==> config.mk <==
export PLATFORM = asap7
export DESIGN_NAME = sdpram_fifo_ctrl
export DESIGN_NICKNAME = d
export VERILOG_FILES = /design/src/rtl/sdpram_pkg.sv /design/src/rtl/fifo_obuf.sv /design/src/rtl/sdpram_fifo_ctrl.sv
export SDC_FILE = /design/constraint.sdc
export NUM_CORES = 1
export LEC_CHECK = 0
export ABC_AREA = 1
export BUFFER_PORTS_ARGS = -buffer_cell BUFx3_ASAP7_75t_R
export CORE_UTILIZATION = 53
export CORNER = TC
export DETAILED_ROUTE_END_ITERATION = 12
export MAX_ROUTING_LAYER = M5
export PLACE_DENSITY = 0.79
export SLEW_MARGIN = 5
export SYNTH_ARGS = -nofsm -noshare
export SYNTH_HDL_FRONTEND = slang
export SYNTH_HIERARCHICAL = 1
export SYNTH_MINIMUM_KEEP_SIZE = 0
export SYNTH_SLANG_ARGS = --single-unit
==> constraint.sdc <==
# times in ps, capacitances in fF
create_clock -name clk -period 590 [get_ports clk]
set_input_delay 29.5 -clock clk [delete_from_list [all_inputs] [get_ports clk]]
set_output_delay 29.5 -clock clk [all_outputs]
set_load 2 [all_outputs]
==> src/rtl/sdpram_pkg.sv <==
// rtl/sdpram_pkg.sv - shared types and sizes for the RAM-backed FIFO controller
package sdpram_pkg;

    localparam int AW_DEF     = 10;
    localparam int DW_DEF     = 32;
    localparam int OBUF_DEPTH = 3;

    typedef logic [AW_DEF-1:0] addr_t;
    typedef logic [DW_DEF-1:0] data_t;

endpackage

==> src/rtl/fifo_obuf.sv <==
// rtl/fifo_obuf.sv - 3-entry circular output buffer, usable as a skid buffer
module fifo_obuf
    import sdpram_pkg::*;
#(
    parameter int DW = DW_DEF
) (
    input  logic          clk,
    input  logic          rst,
    input  logic          push_i,
    input  logic [DW-1:0] push_data_i,
    input  logic          pop_i,
    output logic          valid_o,
    output logic [DW-1:0] data_o,
    output logic [1:0]    cnt_o
);

    logic [DW-1:0] mem_q [OBUF_DEPTH];
    logic [DW-1:0] last_q;
    logic [1:0]    hd_q, tl_q, cnt_q;
    logic [1:0]    hd_d, tl_d, cnt_d;
    logic          push_ok, pop_ok;

    function automatic logic [1:0] ptr_inc(input logic [1:0] p);
        return (p == 2'(OBUF_DEPTH - 1)) ? 2'd0 : p + 2'd1;
    endfunction

    assign pop_ok  = pop_i && (cnt_q != 2'd0);
    assign push_ok = push_i && ((cnt_q != 2'(OBUF_DEPTH)) || pop_ok);

    always_comb begin
        hd_d  = pop_ok  ? ptr_inc(hd_q) : hd_q;
        tl_d  = push_ok ? ptr_inc(tl_q) : tl_q;
        cnt_d = cnt_q + 2'(push_ok) - 2'(pop_ok);
    end

    always_ff @(posedge clk) begin
        if (!rst) begin
            hd_q   <= '0;
            tl_q   <= '0;
            cnt_q  <= '0;
            last_q <= '0;
            for (int i = 0; i < OBUF_DEPTH; i++) begin
                mem_q[i] <= '0;
            end
        end else begin
            hd_q  <= hd_d;
            tl_q  <= tl_d;
            cnt_q <= cnt_d;
            if (push_ok) begin
                mem_q[tl_q] <= push_data_i;
            end
            if (pop_ok) begin
                last_q <= mem_q[hd_q];
            end
        end
    end

    // When empty, present the most recently popped word so the output holds.
    assign valid_o = (cnt_q != 2'd0);
    assign data_o  = valid_o ? mem_q[hd_q] : last_q;
    assign cnt_o   = cnt_q;

endmodule

==> src/rtl/sdpram_fifo_ctrl.sv <==
// rtl/sdpram_fifo_ctrl.sv - FIFO controller driving both ports of a simple dual-port RAM
module sdpram_fifo_ctrl
    import sdpram_pkg::*;
#(
    parameter int AW = AW_DEF,
    parameter int DW = DW_DEF
) (
    input  logic          clk,
    input  logic          rst,
    input  logic          s_valid,
    input  logic [DW-1:0] s_data,
    output logic          s_ready,
    output logic          m_valid,
    output logic [DW-1:0] m_data,
    input  logic          m_ready,
    output logic [AW:0]   count,
    output logic          ram_wena,
    output logic [AW-1:0] ram_addra,
    output logic [DW-1:0] ram_dina,
    output logic          ram_renb,
    output logic [AW-1:0] ram_addrb,
    input  logic [DW-1:0] ram_doutb
);

    localparam int DEPTH = 2 ** AW;

    logic [AW-1:0] wr_ptr_q, wr_ptr_d;
    logic [AW-1:0] rd_ptr_q, rd_ptr_d;
    logic [AW:0]   ram_cnt_q, ram_cnt_d;
    logic          inflight_q, inflight_d;
    logic [1:0]    ob_cnt;
    logic          ob_valid;
    logic [AW:0]   count_w;
    logic          push, issue, pop;

    assign count_w = ram_cnt_q + (AW+1)'(inflight_q) + (AW+1)'(ob_cnt);

    assign s_ready = rst && (count_w != (AW+1)'(DEPTH));
    assign push    = s_valid && s_ready;
    // Issue looks only at registered state; a same-cycle pop is not credited.
    assign issue   = rst && (ram_cnt_q != '0)
                     && (({1'b0, ob_cnt} + {2'b0, inflight_q}) < 3'(OBUF_DEPTH));
    assign m_valid = rst && ob_valid;
    assign pop     = m_valid && m_ready;

    always_comb begin
        wr_ptr_d   = push  ? wr_ptr_q + 1'b1 : wr_ptr_q;
        rd_ptr_d   = issue ? rd_ptr_q + 1'b1 : rd_ptr_q;
        ram_cnt_d  = ram_cnt_q + (AW+1)'(push) - (AW+1)'(issue);
        inflight_d = issue;
    end

    always_ff @(posedge clk) begin
        if (!rst) begin
            wr_ptr_q   <= '0;
            rd_ptr_q   <= '0;
            ram_cnt_q  <= '0;
            inflight_q <= 1'b0;
        end else begin
            wr_ptr_q   <= wr_ptr_d;
            rd_ptr_q   <= rd_ptr_d;
            ram_cnt_q  <= ram_cnt_d;
            inflight_q <= inflight_d;
        end
    end

    // A read issued before reset is dropped because reset clears inflight_q.
    fifo_obuf #(
        .DW (DW)
    ) u_obuf (
        .clk         (clk),
        .rst         (rst),
        .push_i      (inflight_q),
        .push_data_i (ram_doutb),
        .pop_i       (pop),
        .valid_o     (ob_valid),
        .data_o      (m_data),
        .cnt_o       (ob_cnt)
    );

    assign count     = count_w;
    assign ram_wena  = push;
    assign ram_addra = wr_ptr_q;
    assign ram_dina  = push ? s_data : '0;
    assign ram_renb  = issue;
    assign ram_addrb = rd_ptr_q;

endmodule

# == Word level (Yosys, flattened, before mapping) ==
# Memory sizes are Yosys's and may differ from the RTL's. A register that Yosys moved wholly into a read port is not among the register bits.
# Index checks and enable logic that the tools add are counted.
# totals
reg_bits,70
latchBits,0
ramBits,96
rom_bits,0
inputBits,68
output_inout_bits,99
n_memories,1
# mem_list
name,depth,word_bits,read_ports,rd_clocked_by_memory_dff,write_ports,line_no,source
u_obuf.mem_q,3,32,1,1,3,fifo_obuf.sv:17,logic [DW-1:0] mem_q [OBUF_DEPTH];
# classes
addsub,11
mul,0
n_div,0
magnitude_cmp,1
n_eq_ne,4
shift,0
n_mux,13
n_bitwise,0
n_reduce_logical,12
# op_table
operator,n
32-bit two-way mux,3
32-bit OR reduction,1
11-bit by 1-bit adder with 11-bit output,2
10-bit by 1-bit adder with 10-bit output (second input constant),2
11-bit by 2-bit adder with 11-bit output,1
11-bit != test (second input constant),1
11-bit nonzero test,1
11-bit by 1-bit subtractor with 11-bit output,1
2-bit two-way mux,5
1-bit logical AND,8
1-bit two-way mux,5
2-bit by 1-bit adder with 2-bit output (second input constant),2
2-bit equality test (second input constant),2
2-bit by 1-bit adder with 3-bit output,1
3-bit by 2-bit < comparator with 1-bit output (second input constant),1
2-bit by 1-bit adder with 2-bit output,1
2-bit != test (second input constant),1
2-bit nonzero test,1
2-bit by 1-bit subtractor with 2-bit output,1
1-bit logical OR,1

# == Depth between registers and ports, before layout ==
# Gate-level depths: netlist of the first run.
# depth
depth_word,11
ltp_mapped,22

# == Modules after synthesis ==
# The synthesis of the first run kept the hierarchy.
# modules_own_cells
mod,instances,cells_each,area_each_um2
fifo_obuf,1,985,123.099
sdpram_fifo_ctrl,1,362,40.751

# == Worst setup path before layout of the first run ==
# OpenSTA, ideal clock, no wires.
# synth_path
kind,register to register
startpoint,register u_obuf.cnt_q[0] (netlist: u_obuf/cnt_o[0])
endpoint,register ram_cnt_q[10]
arrival_time_ps,644.0
slack_ps,-73.4
path_stages_with_launch,22
n_path_buf,1
period_less_slack_ps,663.4
path_cell_list,DFFHQNx1 -> BUFx2 -> INVx1 -> FAx1 -> FAx1 -> INVx1 -> NAND3x1 -> INVx1 -> OAI21x1 -> NOR3x1 -> NAND2x1 -> OAI21x1 -> NOR2x2 -> INVx2 -> NOR2x1 -> FAx1 -> OR3x1 -> OR3x1 -> AO21x1 -> OA21x2 -> AOI21x1 -> OA21x2
# synth_between
elab_chain_len,6
elab_cells_between_ends,9
classes_between,4 x add/sub; 1 x order compare; 1 x eq/ne; 3 x reduce/logical
# synth_rtl
item,line_no,source
from (decl),fifo_obuf.sv:19,"logic [1:0] hd_q, tl_q, cnt_q;"
from (signal assigned),fifo_obuf.sv:48,cnt_q <= cnt_d;
11-bit by 2-bit adder with 11-bit output,sdpram_fifo_ctrl.sv:36,assign count_w = ram_cnt_q + (AW+1)'(inflight_q) + (AW+1)'(ob_cnt);
named net count[1],sdpram_fifo_ctrl.sv:16,"output logic [AW:0] count,"
11-bit != test,sdpram_fifo_ctrl.sv:38,assign s_ready = rst && (count_w != (AW+1)'(DEPTH));
1-bit logical AND,sdpram_fifo_ctrl.sv:38,
1-bit logical AND,sdpram_fifo_ctrl.sv:39,assign push = s_valid && s_ready;
named net ram_wena,sdpram_fifo_ctrl.sv:17,"output logic ram_wena,"
11-bit by 1-bit adder with 11-bit output,sdpram_fifo_ctrl.sv:49,ram_cnt_d = ram_cnt_q + (AW+1)'(push) - (AW+1)'(issue);
11-bit by 1-bit subtractor with 11-bit output,sdpram_fifo_ctrl.sv:49,
to (signal assigned),sdpram_fifo_ctrl.sv:62,ram_cnt_q <= ram_cnt_d;
to (decl),sdpram_fifo_ctrl.sv:29,"logic [AW:0] ram_cnt_q, ram_cnt_d;"
# The timed path passes the listed nets, and every way through them passes these cells.
# A chain may end at the register's enable or synchronous reset.

# == Final worst setup path of the first run ==
# layout_path
startpoint,register ram_cnt_q[0]
endpoint,register ram_cnt_q[10]
# layout_between
elab_chain_len,7
elab_cells_between_ends,10
classes_between,4 x add/sub; 1 x eq/ne; 5 x reduce/logical
# layout_rtl
item,line_no
11-bit by 1-bit adder with 11-bit output,sdpram_fifo_ctrl.sv:36
11-bit by 2-bit adder with 11-bit output,sdpram_fifo_ctrl.sv:36
11-bit != test,sdpram_fifo_ctrl.sv:38
1-bit logical AND,sdpram_fifo_ctrl.sv:38
1-bit logical AND,sdpram_fifo_ctrl.sv:39
11-bit by 1-bit adder with 11-bit output,sdpram_fifo_ctrl.sv:49
11-bit by 1-bit subtractor with 11-bit output *,sdpram_fifo_ctrl.sv:49
# Mark *: on every way between the ends. The rest lies on a longest branch, timed or not.

==> impl_metrics.yaml, run 1 <==
global_route:
  grt.m4_usage: 0.0214
  busiest_layer: "M2"
  grt_use_m3: 0.217
  gr-total-overflow: 0
  grt_pass1_wl_um: 5180
  grt_pass1_vias: 10700
  track_usage: 0.133
  grt_max_degree: 85
  grt_use_m2: 0.238
floorplan:
  start_util: 0.540
  fp.dieArea_um2: 383
  fp.dieH_um: 19.6
  io_pins: 167
  rows: 64
  fp.coreArea_um2: 303
  chipWidth_um: 19.6
route:
  antenna_left: 0
  postRouteWirelength_um: 3200
  wire_per_inst_um: 1.91
  drt_iter0_markers: 169
  dr.pass1.iters: 3
  dr_total_vias: 11400
  via_per_inst: 6.78
  drc_errors: 0
sta:
  tightest_slew_ps: 259
  finalClockSkew_ps: 5.57
  finalCritPeriodShare: 0.959
  hold_viol_final: 0
  slew_viol_final: 0
  slew_headroom: 0.191
  fin_crit_ps: 566
  setup_viol: 0
  hold-worst-slack_ps: 7.51
  fmax_ghz: 1.77
cells_and_area:
  drive_gt1_frac: 0.240
  layout.cells.non_filler: 1679
  final_cell_mix: "219 x INVx1, 199 x DFFHQNx1, 186 x BUFx3"
  nets: 1609
  area_growth_pct: 14.8
  antenna_cells: 0
  final_common_cell: "INVx1"
clocking:
  numCtsBuffers: 17
  clock_path_buffers: 2
  cts.sinks: 200
  path_clk_slew_ps: 19
  tritoncts: "done"
  clk_latency_ps: 87
  clock_tree.root_cell: "BUFx4"
  htreeDepth: 4
placed_design:
  portBuffers: 166
  hpwl_um: 2150
  dp.cells: 1577
  gp_congestion: 0.607
setup_path:
  start_kind: "register"
  r2r-start: "ram_cnt_q[0]"
  critPathCaptureType: "register"
  crit_fanout: 3
  cp_data_required_time_ps: 663
  worstPathArrival_ps: 639
  crit_type: "reg -> reg"
  rrSetupSlack_ps: 24
  cp-startpoint: "ram_cnt_q[0]"
synth:
  syn_avg_cell_area_um2: 0.122
  ys_async_sr_fraction: 0
  dominantRegCellSynth: "DFFHQNx1"
  synth_area_leaders: "DFFHQNx1 36%, OAI21x1 11%, NAND2x1 8.7%"
  seq_area_frac_synth: 0.356
  syn_area_um2: 164
  synth_top_area_frac: 0.356
  synth_fp_nets: 1418
  ys_seq_elements: 200
  yosysTopAreaCell: "DFFHQNx1"
  synthCells: 1347
  ys_warn_count: 33
  ys_types: 36
power_and_ir_drop:
  leakage_uw: 0.178
  ir_drop_mv: 2.44
  powerDensity_nw_per_um2: 7760
worst_hold_path:
  hp-class: "in -> reg"
  min_from: "ram_doutb[15]"
run:
  maxCapViolCount: 0
status:
  status: "finished, final reports clean"
==> critical path, stage by stage (launching register included) <==
cell      delay, ps
DFFHQNx1         60
INVx2            17
FAx1             26
BUFx3            29
FAx1             52
INVx1            21
NAND3x1          22
INVx1            17
OAI21x1          12
NOR3x1           18
NAND2x1          15
OAI21x1          15
NOR2x2           18
INVx2            14
NOR2x2           15
FAx1             26
OR3x1            42
OR3x1            38
AO21x1           29
OA21x2           28
AOI21x1          12
OA21x2           23
==> state kept, by name, indices dropped and copies added, names as in the netlist, named ones only <==
signal and count:
u_obuf/hd_q 2, u_obuf/last_q 32, ram_addrb 10, u_obuf/mem_q 128
ram_cnt_q 11, ram_addra 10, inflight_q 1, u_obuf/cnt_o 2
u_obuf/tl_q 2
==> cell usage after synthesis (7+ instances only) <==
library cell,count
AND2x2,16
AND3x1,84
AO21x1,112
AOI21x1,88
BUFx12f,7
BUFx2,51
BUFx6f,19
DFFHQNx1,200
INVx1,223
NAND2x1,163
NAND2x2,14
NAND3x1,15
NOR2x1,101
OA21x2,14
OAI21x1,150
OAI22x1,32
XOR2x2,12
==> power by group <==
| part | internal (uW) | switching, uW |
|---|---|---|
| sequential | 493 | 40.1 |
| combinational | 237 | 327 |
| clock | 203 | 159 |
| total | 933 | 526 |
==> timing repair <==
item / in CTS / in global routing
hold buffers: 65 / 0
resized for setup: 0 / 3
pin swaps: 2 / 4
setup buffers: 1 / 4
setup endpoints to repair: 1 / 1
hold endpoints to repair: 140 / 0
==> cell families after synthesis <==
group,after synthesis,share of synthesized area
xor gates and xnor gates,12,0.0117
AOI/OAI and AO/OA,396,0.266
adders and majority gates,3,0.00374
buffers and inverters,315,0.118
and+or+nand+nor,421,0.244
DFF,200,0.356
==> metrics by stage <==
stage / power (uW) / setup TNS [ps] / setup slack, ps / instance area, um2 / util
2_1_floorplan: 1010 / -61.5 / -51.9 / 164 / -
3_3_place_gp: 1090 / 0 / 8.00 / 175 / 0.578
3_5_place_dp: 1100 / -9.58 / -9.58 / 175 / 0.578
4_1_cts: 1460 / 0 / 0.436 / 188 / 0.619
5_1_grt: 1500 / -0.0215 / -0.0215 / 188 / 0.620
6_report: 1460 / 0 / 24.2 / 188 / 0.620
==> final cells by class <==
type                            count  area [um2]
Tap cell                          128        3.73
Clock buffer                       24        5.41
Multi-Input combinational cell    832        86.3
Fill cell                        1610         115
Sequential cell                   200        58.3
Clock inverter                      8        2.20
Inverter                          232        10.5
Timing Repair Buffer              255        21.6
==> path summary, 6_finish.rpt <==
path | end | cells past startpoint
worst min register to register | ram_addra[4] | 1
worst min-delay path | u_obuf/mem_q[3][15] | 5
worst max-delay path | ram_cnt_q[10] | 21
worst max register to register | ram_cnt_q[10] | 21
==> per-layer routing <==
metal / part of all wire / up-vias / wire, um
M1: - / 4663 / -
M2: 0.38 / 6072 / 1220
M3: 0.50 / 569 / 1620
M4: 0.091 / 86 / 291
M5: 0.022 / 0 / 72
M6: 0 / 0 / 0
M7: 0 / - / 0
Power figures use the tool's default switching activity.
==> run 2: changes to the inputs <==
--- a/config.mk
+++ b/config.mk
@@ -7,11 +7,11 @@
 export LEC_CHECK = 0
 export ABC_AREA = 1
 export BUFFER_PORTS_ARGS = -buffer_cell BUFx3_ASAP7_75t_R
-export CORE_UTILIZATION = 53
+export CORE_UTILIZATION = 55
 export CORNER = TC
 export DETAILED_ROUTE_END_ITERATION = 12
 export MAX_ROUTING_LAYER = M5
-export PLACE_DENSITY = 0.79
+export PLACE_DENSITY = 0.78
 export SLEW_MARGIN = 5
 export SYNTH_ARGS = -nofsm -noshare
 export SYNTH_HDL_FRONTEND = slang
==> constraint.sdc (replaced) <==
# times in ps, capacitances in fF
create_clock -name clk -period 710 [get_ports clk]
set_input_delay 35.5 -clock clk [delete_from_list [all_inputs] [get_ports clk]]
set_output_delay 35.5 -clock clk [all_outputs]
set_load 2 [all_outputs]
==> run 2 against run 1 <==
Sequential share of layout area grew 0.39 points. Register-to-register slack gained 66 ps. Die area shrank 3.3%. Worst hold slack lost 4.5 ps. Critical path depth shrank 1. Design area shrank 1.3%. Sequential power shrank 17%. Clock skew grew 0.91 ps. Utilization grew 1.4 points. Combinational power shrank 19%. Largest power group unchanged.
==> impl_metrics.yaml, run 2 (synthesized netlist as in run 1, its figures left out) <==
floorplan:
  chipWidth_um: 19.3
  io_pins: 167
  fp.dieH_um: 19.3
  fp.dieArea_um2: 371
  rows: 63
  fp.coreArea_um2: 293
  start_util: 0.559
route:
  wl_m2_um: 1250
  m3WireLength_um: 1550
  via_per_inst: 6.91
  drt_iter0_markers: 226
  highest_layer: "M5"
  postRouteWirelength_um: 3200
  drc_errors: 0
  antenna_left: 0
  wire_per_inst_um: 1.92
  dr.pass1.iters: 4
  m4_length_um: 342
  dr_total_vias: 11500
setup_path:
  worstPathArrival_ps: 693
  critical_path.cell_chain: "INVx1, FAx1, FAx1, INVx1, NAND3x1, INVx1, OAI21x1, NOR3x1, NAND2x1, OAI21x1, NOR2x2, INVx2, NOR2x1, FAx1, OR3x1, OR3x1, AO21x1, OA21x2, AOI21x1, OA21x2"
  cp_data_required_time_ps: 783
  max_stage_delay_ps: 67
  crit_type: "reg -> reg"
  critPathCaptureType: "register"
  slowest_stage: "FAx1"
  start_kind: "register"
  crit_fanout: 10
cells_and_area:
  final_cell_mix: "222 x INVx1, 200 x DFFHQNx1, 176 x BUFx3"
  nets: 1599
  largestRegisters: "u_obuf/mem_q x128, u_obuf/last_q x32, ram_cnt_q x11"
  final_common_cell: "INVx1"
  largest_reg_flops: 128
  nFillCells: 1579
  fin_util: 0.634
  antenna_cells: 0
  drive_gt1_frac: 0.232
  area_growth_pct: 13.3
  regMostFlops: "u_obuf/mem_q"
global_route:
  grt_pass1_wl_um: 5200
  grt_pass1_vias: 10700
  track_usage: 0.139
  grt_max_degree: 73
  gr-total-overflow: 0
sta:
  setup_viol: 0
  rsz0062_at_grt: "false"
  fin_crit_ps: 620
  slew_headroom: 0.158
  tightest_slew_ps: 269
  timing.final.ws_setup_ps: 89.9
  fmax_ghz: 1.61
  hold_viol_final: 0
  hold-worst-slack_ps: 2.97
  slew_viol_final: 0
  setup_tns_ps: 0
  finalCritPeriodShare: 0.873
  finalClockSkew_ps: 6.48
clocking:
  clock_path_buffers: 2
  holdBufCountCts: 62
  numCtsBuffers: 17
  cts.sinks: 200
  clock_tree.root_cell: "BUFx4"
  cts.repair.resized: 0
  path_clk_slew_ps: 18
  htreeDepth: 4
  tritoncts: "done"
  postCtsSetupBuffers: 0
  clk_latency_ps: 87
placed_design:
  gp_congestion: 0.612
  portBuffers: 166
  hpwl_um: 2160
  pre_cts_slack_ps: 88.7
power_and_ir_drop:
  powerDensity_nw_per_um2: 6360
  ir_drop_mv: 3.25
  leakage_uw: 0.175
status:
  status: "finished, final reports clean"
run:
  maxCapViolCount: 0
worst_hold_path:
  hp-class: "in -> reg"
-- run 2: changes by cell type in the layout (fill, tap and decap cells not counted), moves of 2 or more --
cell / delta
INVx2: -2
CKINVDCx5p33: -2
INVx1: +3
INVx6: +3
CKINVDCx6p67: -2
INVx5: +4
BUFx3: -10
-- run 2: report_power, final --
| group | switching (uW) | total (uW) | internal [uW] |
|---|---|---|---|
| clock network | 134 | 279 | 145 |
| registers | 33.0 | 442 | 409 |
| logic | 268 | 459 | 191 |
| total | 435 | 1180 | 745 |
-- run 2: per-stage QoR --
| stage | total power (uW) | cell area (um2) | instances |
|---|---|---|---|
| after global routing | 1220 | 186 | 1667 |
| after CTS | 1190 | 186 | 1665 |
| after detailed placement | 910 | 175 | 1571 |
| final | 1180 | 186 | 1667 |
| after global placement | 905 | 175 | 1569 |
| after floorplan | 838 | 164 | 1347 |
-- run 2: layout make-up --
| class | count | area, um2 | area share |
|---|---|---|---|
| inverters | 232 | 10.5 | 0.0564 |
| clock buffers | 21 | 4.56 | 0.0246 |
| repair buffers | 245 | 20.8 | 0.112 |
| well taps | 126 | 3.67 | 0.0198 |
| clock inverters | 11 | 1.62 | 0.00871 |
| multi-input cells | 832 | 86.2 | 0.464 |
| flip-flops and latches | 200 | 58.3 | 0.314 |
-- run 2: critical path, delay by kind of cell (launching register included) --
kind | cells | cell delay [ps]
fa+ha+maj | 3 | 147
simple gates | 7 | 199
buf+inv | 4 | 80
flops | 1 | 59
compound gates | 6 | 120
-- run 2: worst paths after layout --
kind              cells past startpoint  slack (ps)          start                  end
hold / removal                        4           3  ram_doutb[21]  u_obuf/mem_q[0][21]
setup / recovery                     20          90   ram_cnt_q[0]        ram_cnt_q[10]
hold reg to reg                       1          53   ram_addra[4]         ram_addra[4]
setup reg to reg                     20          90   ram_cnt_q[0]        ram_cnt_q[10]
-- run 2: metal layers --
metal,vias up,global-route usage
M7,-,-
M6,0,-
M5,0,0.0207
M4,63,0.0239
M3,612,0.223
M2,6196,0.250
M1,4645,-
==> run 3: changes to the inputs <==
==> constraint.sdc (replaced) <==
# times in ps, capacitances in fF
create_clock -name clk -period 710 [get_ports clk]
set_input_delay 106.5 -clock clk [delete_from_list [all_inputs] [get_ports clk]]
set_output_delay 106.5 -clock clk [all_outputs]
set_load 2 [all_outputs]
==> run 3 against run 2 <==
Maximum frequency down 4.8%. Count of clock-buffer cells in the layout down 2. Critical path type is now reg -> out. Register-to-register slack lost 8 ps. Sequential cell count did not move.
==> impl_metrics.yaml, run 3 (synthesized netlist as in run 1, its figures left out) <==
status:
  status: "finished, final reports clean"
sta:
  hold_viol_final: 0
  setup_tns_ps: 0
  setup_viol: 0
  rsz0062_at_grt: "false"
  finalClockSkew_ps: 6.96
  fin_crit_ps: 651
  finalCritPeriodShare: 0.917
  fmax_ghz: 1.54
  tightest_slew_ps: 291
  slew_headroom: 0.0906
  slew_viol_final: 0
setup_path:
  reg2reg_to: "ram_cnt_q[10]"
  crit_fanout: 21
  setup.worst_path.end: "ram_dina[22]"
  max_stage_delay_ps: 56
  cp-startpoint: "inflight_q"
  critical_path.cell_chain: "INVx1, FAx1, INVx1, AOI21x1, NOR2x2, NAND3x2, XOR2x2, INVx2, NOR2x1, AOI21x1, BUFx10, AND3x1, BUFx3"
  critPathCaptureType: "output pin"
  reg2regPathDepth: 20
  worstPathArrival_ps: 545
  crit_type: "reg -> out"
  cp_data_required_time_ps: 604
  slowest_stage: "FAx1"
  r2r-start: "inflight_q"
  start_kind: "register"
  rrSetupSlack_ps: 82
cells_and_area:
  final_common_cell: "INVx1"
  layout.area.seq_um2: 58.3
  antenna_cells: 0
  largest_reg_flops: 128
  multi_input_area_um2: 86.2
  largestRegisters: "u_obuf/mem_q x128, u_obuf/last_q x32, ram_cnt_q x11"
  nets: 1538
  area_growth_pct: 11.1
  nFillCells: 1614
  fin_util: 0.621
  final_cell_mix: "222 x INVx1, 200 x DFFHQNx1, 181 x BUFx3"
  regMostFlops: "u_obuf/mem_q"
  fin_area_um2: 182
  drive_gt1_frac: 0.200
floorplan:
  fp.dieArea_um2: 371
  io_pins: 167
  chipWidth_um: 19.3
  start_util: 0.559
  rows: 63
  fp.dieH_um: 19.3
  fp.coreArea_um2: 293
clocking:
  clk_latency_ps: 90
  tritoncts: "done"
  clock_tree.root_cell: "BUFx4"
  cts.repair.resized: 0
  path_clk_slew_ps: 22
  cts.sinks: 200
  numCtsBuffers: 17
  htreeDepth: 4
  clock_path_buffers: 2
  postCtsSetupBuffers: 0
  holdBufCountCts: 0
worst_hold_path:
  hold_depth: 3
  hp-class: "in -> reg"
power_and_ir_drop:
  ir_drop_mv: 3.33
  power.switching_uw: 444
  power_frac_clock: 0.240
  leakage_uw: 0.171
  powerDensity_nw_per_um2: 6490
  p_int_uw: 737
  comb_power_share: 0.385
  sequentialPowerShare: 0.375
  netSwitchingFraction: 0.376
route:
  wire_per_inst_um: 1.98
  via_per_inst: 6.96
  drc_errors: 0
  dr.pass1.iters: 4
  dr_total_vias: 11200
  drt_iter0_markers: 222
  postRouteWirelength_um: 3180
  antenna_left: 0
placed_design:
  post_dp_cell_area_um2: 175
  portBuffers: 166
  gp_congestion: 0.616
  hpwl_um: 2150
global_route:
  track_usage: 0.138
  grt_max_degree: 110
  grt_pass1_vias: 10400
  gr-total-overflow: 0
  grt_pass1_wl_um: 5080
run:
  maxCapViolCount: 0
run 3: cell count changes in the layout (fill, tap and decap cells not counted), moves of 2 or more:
cell          previous run  this run
CKINVDCx8                0         2
BUFx6f                   4         2
INVx5                    4         2
INVx6                    4         2
BUFx2                   64         0
BUFx3                  176       181
CKINVDCx5p33             1         4
INVx8                    1         4
run 3: how the worst min path moves through the flow:
stage,start,to
6_report,ram_doutb[5],u_obuf/mem_q[2][5]
5_1_grt,ram_doutb[5],u_obuf/mem_q[0][5]
4_1_cts,ram_doutb[5],u_obuf/mem_q[0][5]
3_5_place_dp,ram_addra[4],ram_addra[4]
3_3_place_gp,ram_addra[4],ram_addra[4]
2_1_floorplan,ram_addra[4],ram_addra[4]
run 3: critical path: cells and delay by family (launching register included):
kind	cells	cell delay, ps
buffers and inverters	5	128
AND/OR/NAND/NOR	4	102
AO/OA/AOI/OAI	2	76
adder cells (fa/ha/maj)	1	56
flip-flops	1	52
XOR/XNOR	1	36
run 3: layout make-up:
| class | count | share of cell area |
|---|---|---|
| Clock inverter | 13 | 0.0154 |
| Timing Repair Buffer | 184 | 0.0897 |
| Multi-Input combinational cell | 832 | 0.474 |
| Sequential cell | 200 | 0.320 |
| Inverter | 232 | 0.0575 |
| Clock buffer | 19 | 0.0233 |
| Tap cell | 126 | 0.0202 |
run 3: routing by layer:
layer	track usage	vias to the layer above	routed length (um)
M4	0.0245	65	294
M5	0.0174	0	56
M7	-	-	0
M1	-	4521	-
M3	0.219	538	1560
M6	-	0	0
M2	0.251	6052	1280
run 3: metrics by stage:
step	power, uW	setup slack (ps)	cells	hold slack, ps
6_report	1180	58.7	1606	47.1
5_1_grt	1220	32.4	1606	40.6
4_1_cts	1180	61.2	1606	45.4
3_5_place_dp	910	85.6	1574	54.2
3_3_place_gp	906	101	1573	52.9
2_1_floorplan	838	46.6	1347	51.5
run 3: power by group through the flow:
stage                     sequential (uW)  combinational, uW  clock (uW)
final                                 443                455         284
after CTS                             443                455         286
after floorplan                       445                393           0
after global placement                456                450           0
after detailed placement              456                454           0
after global routing                  445                476         295
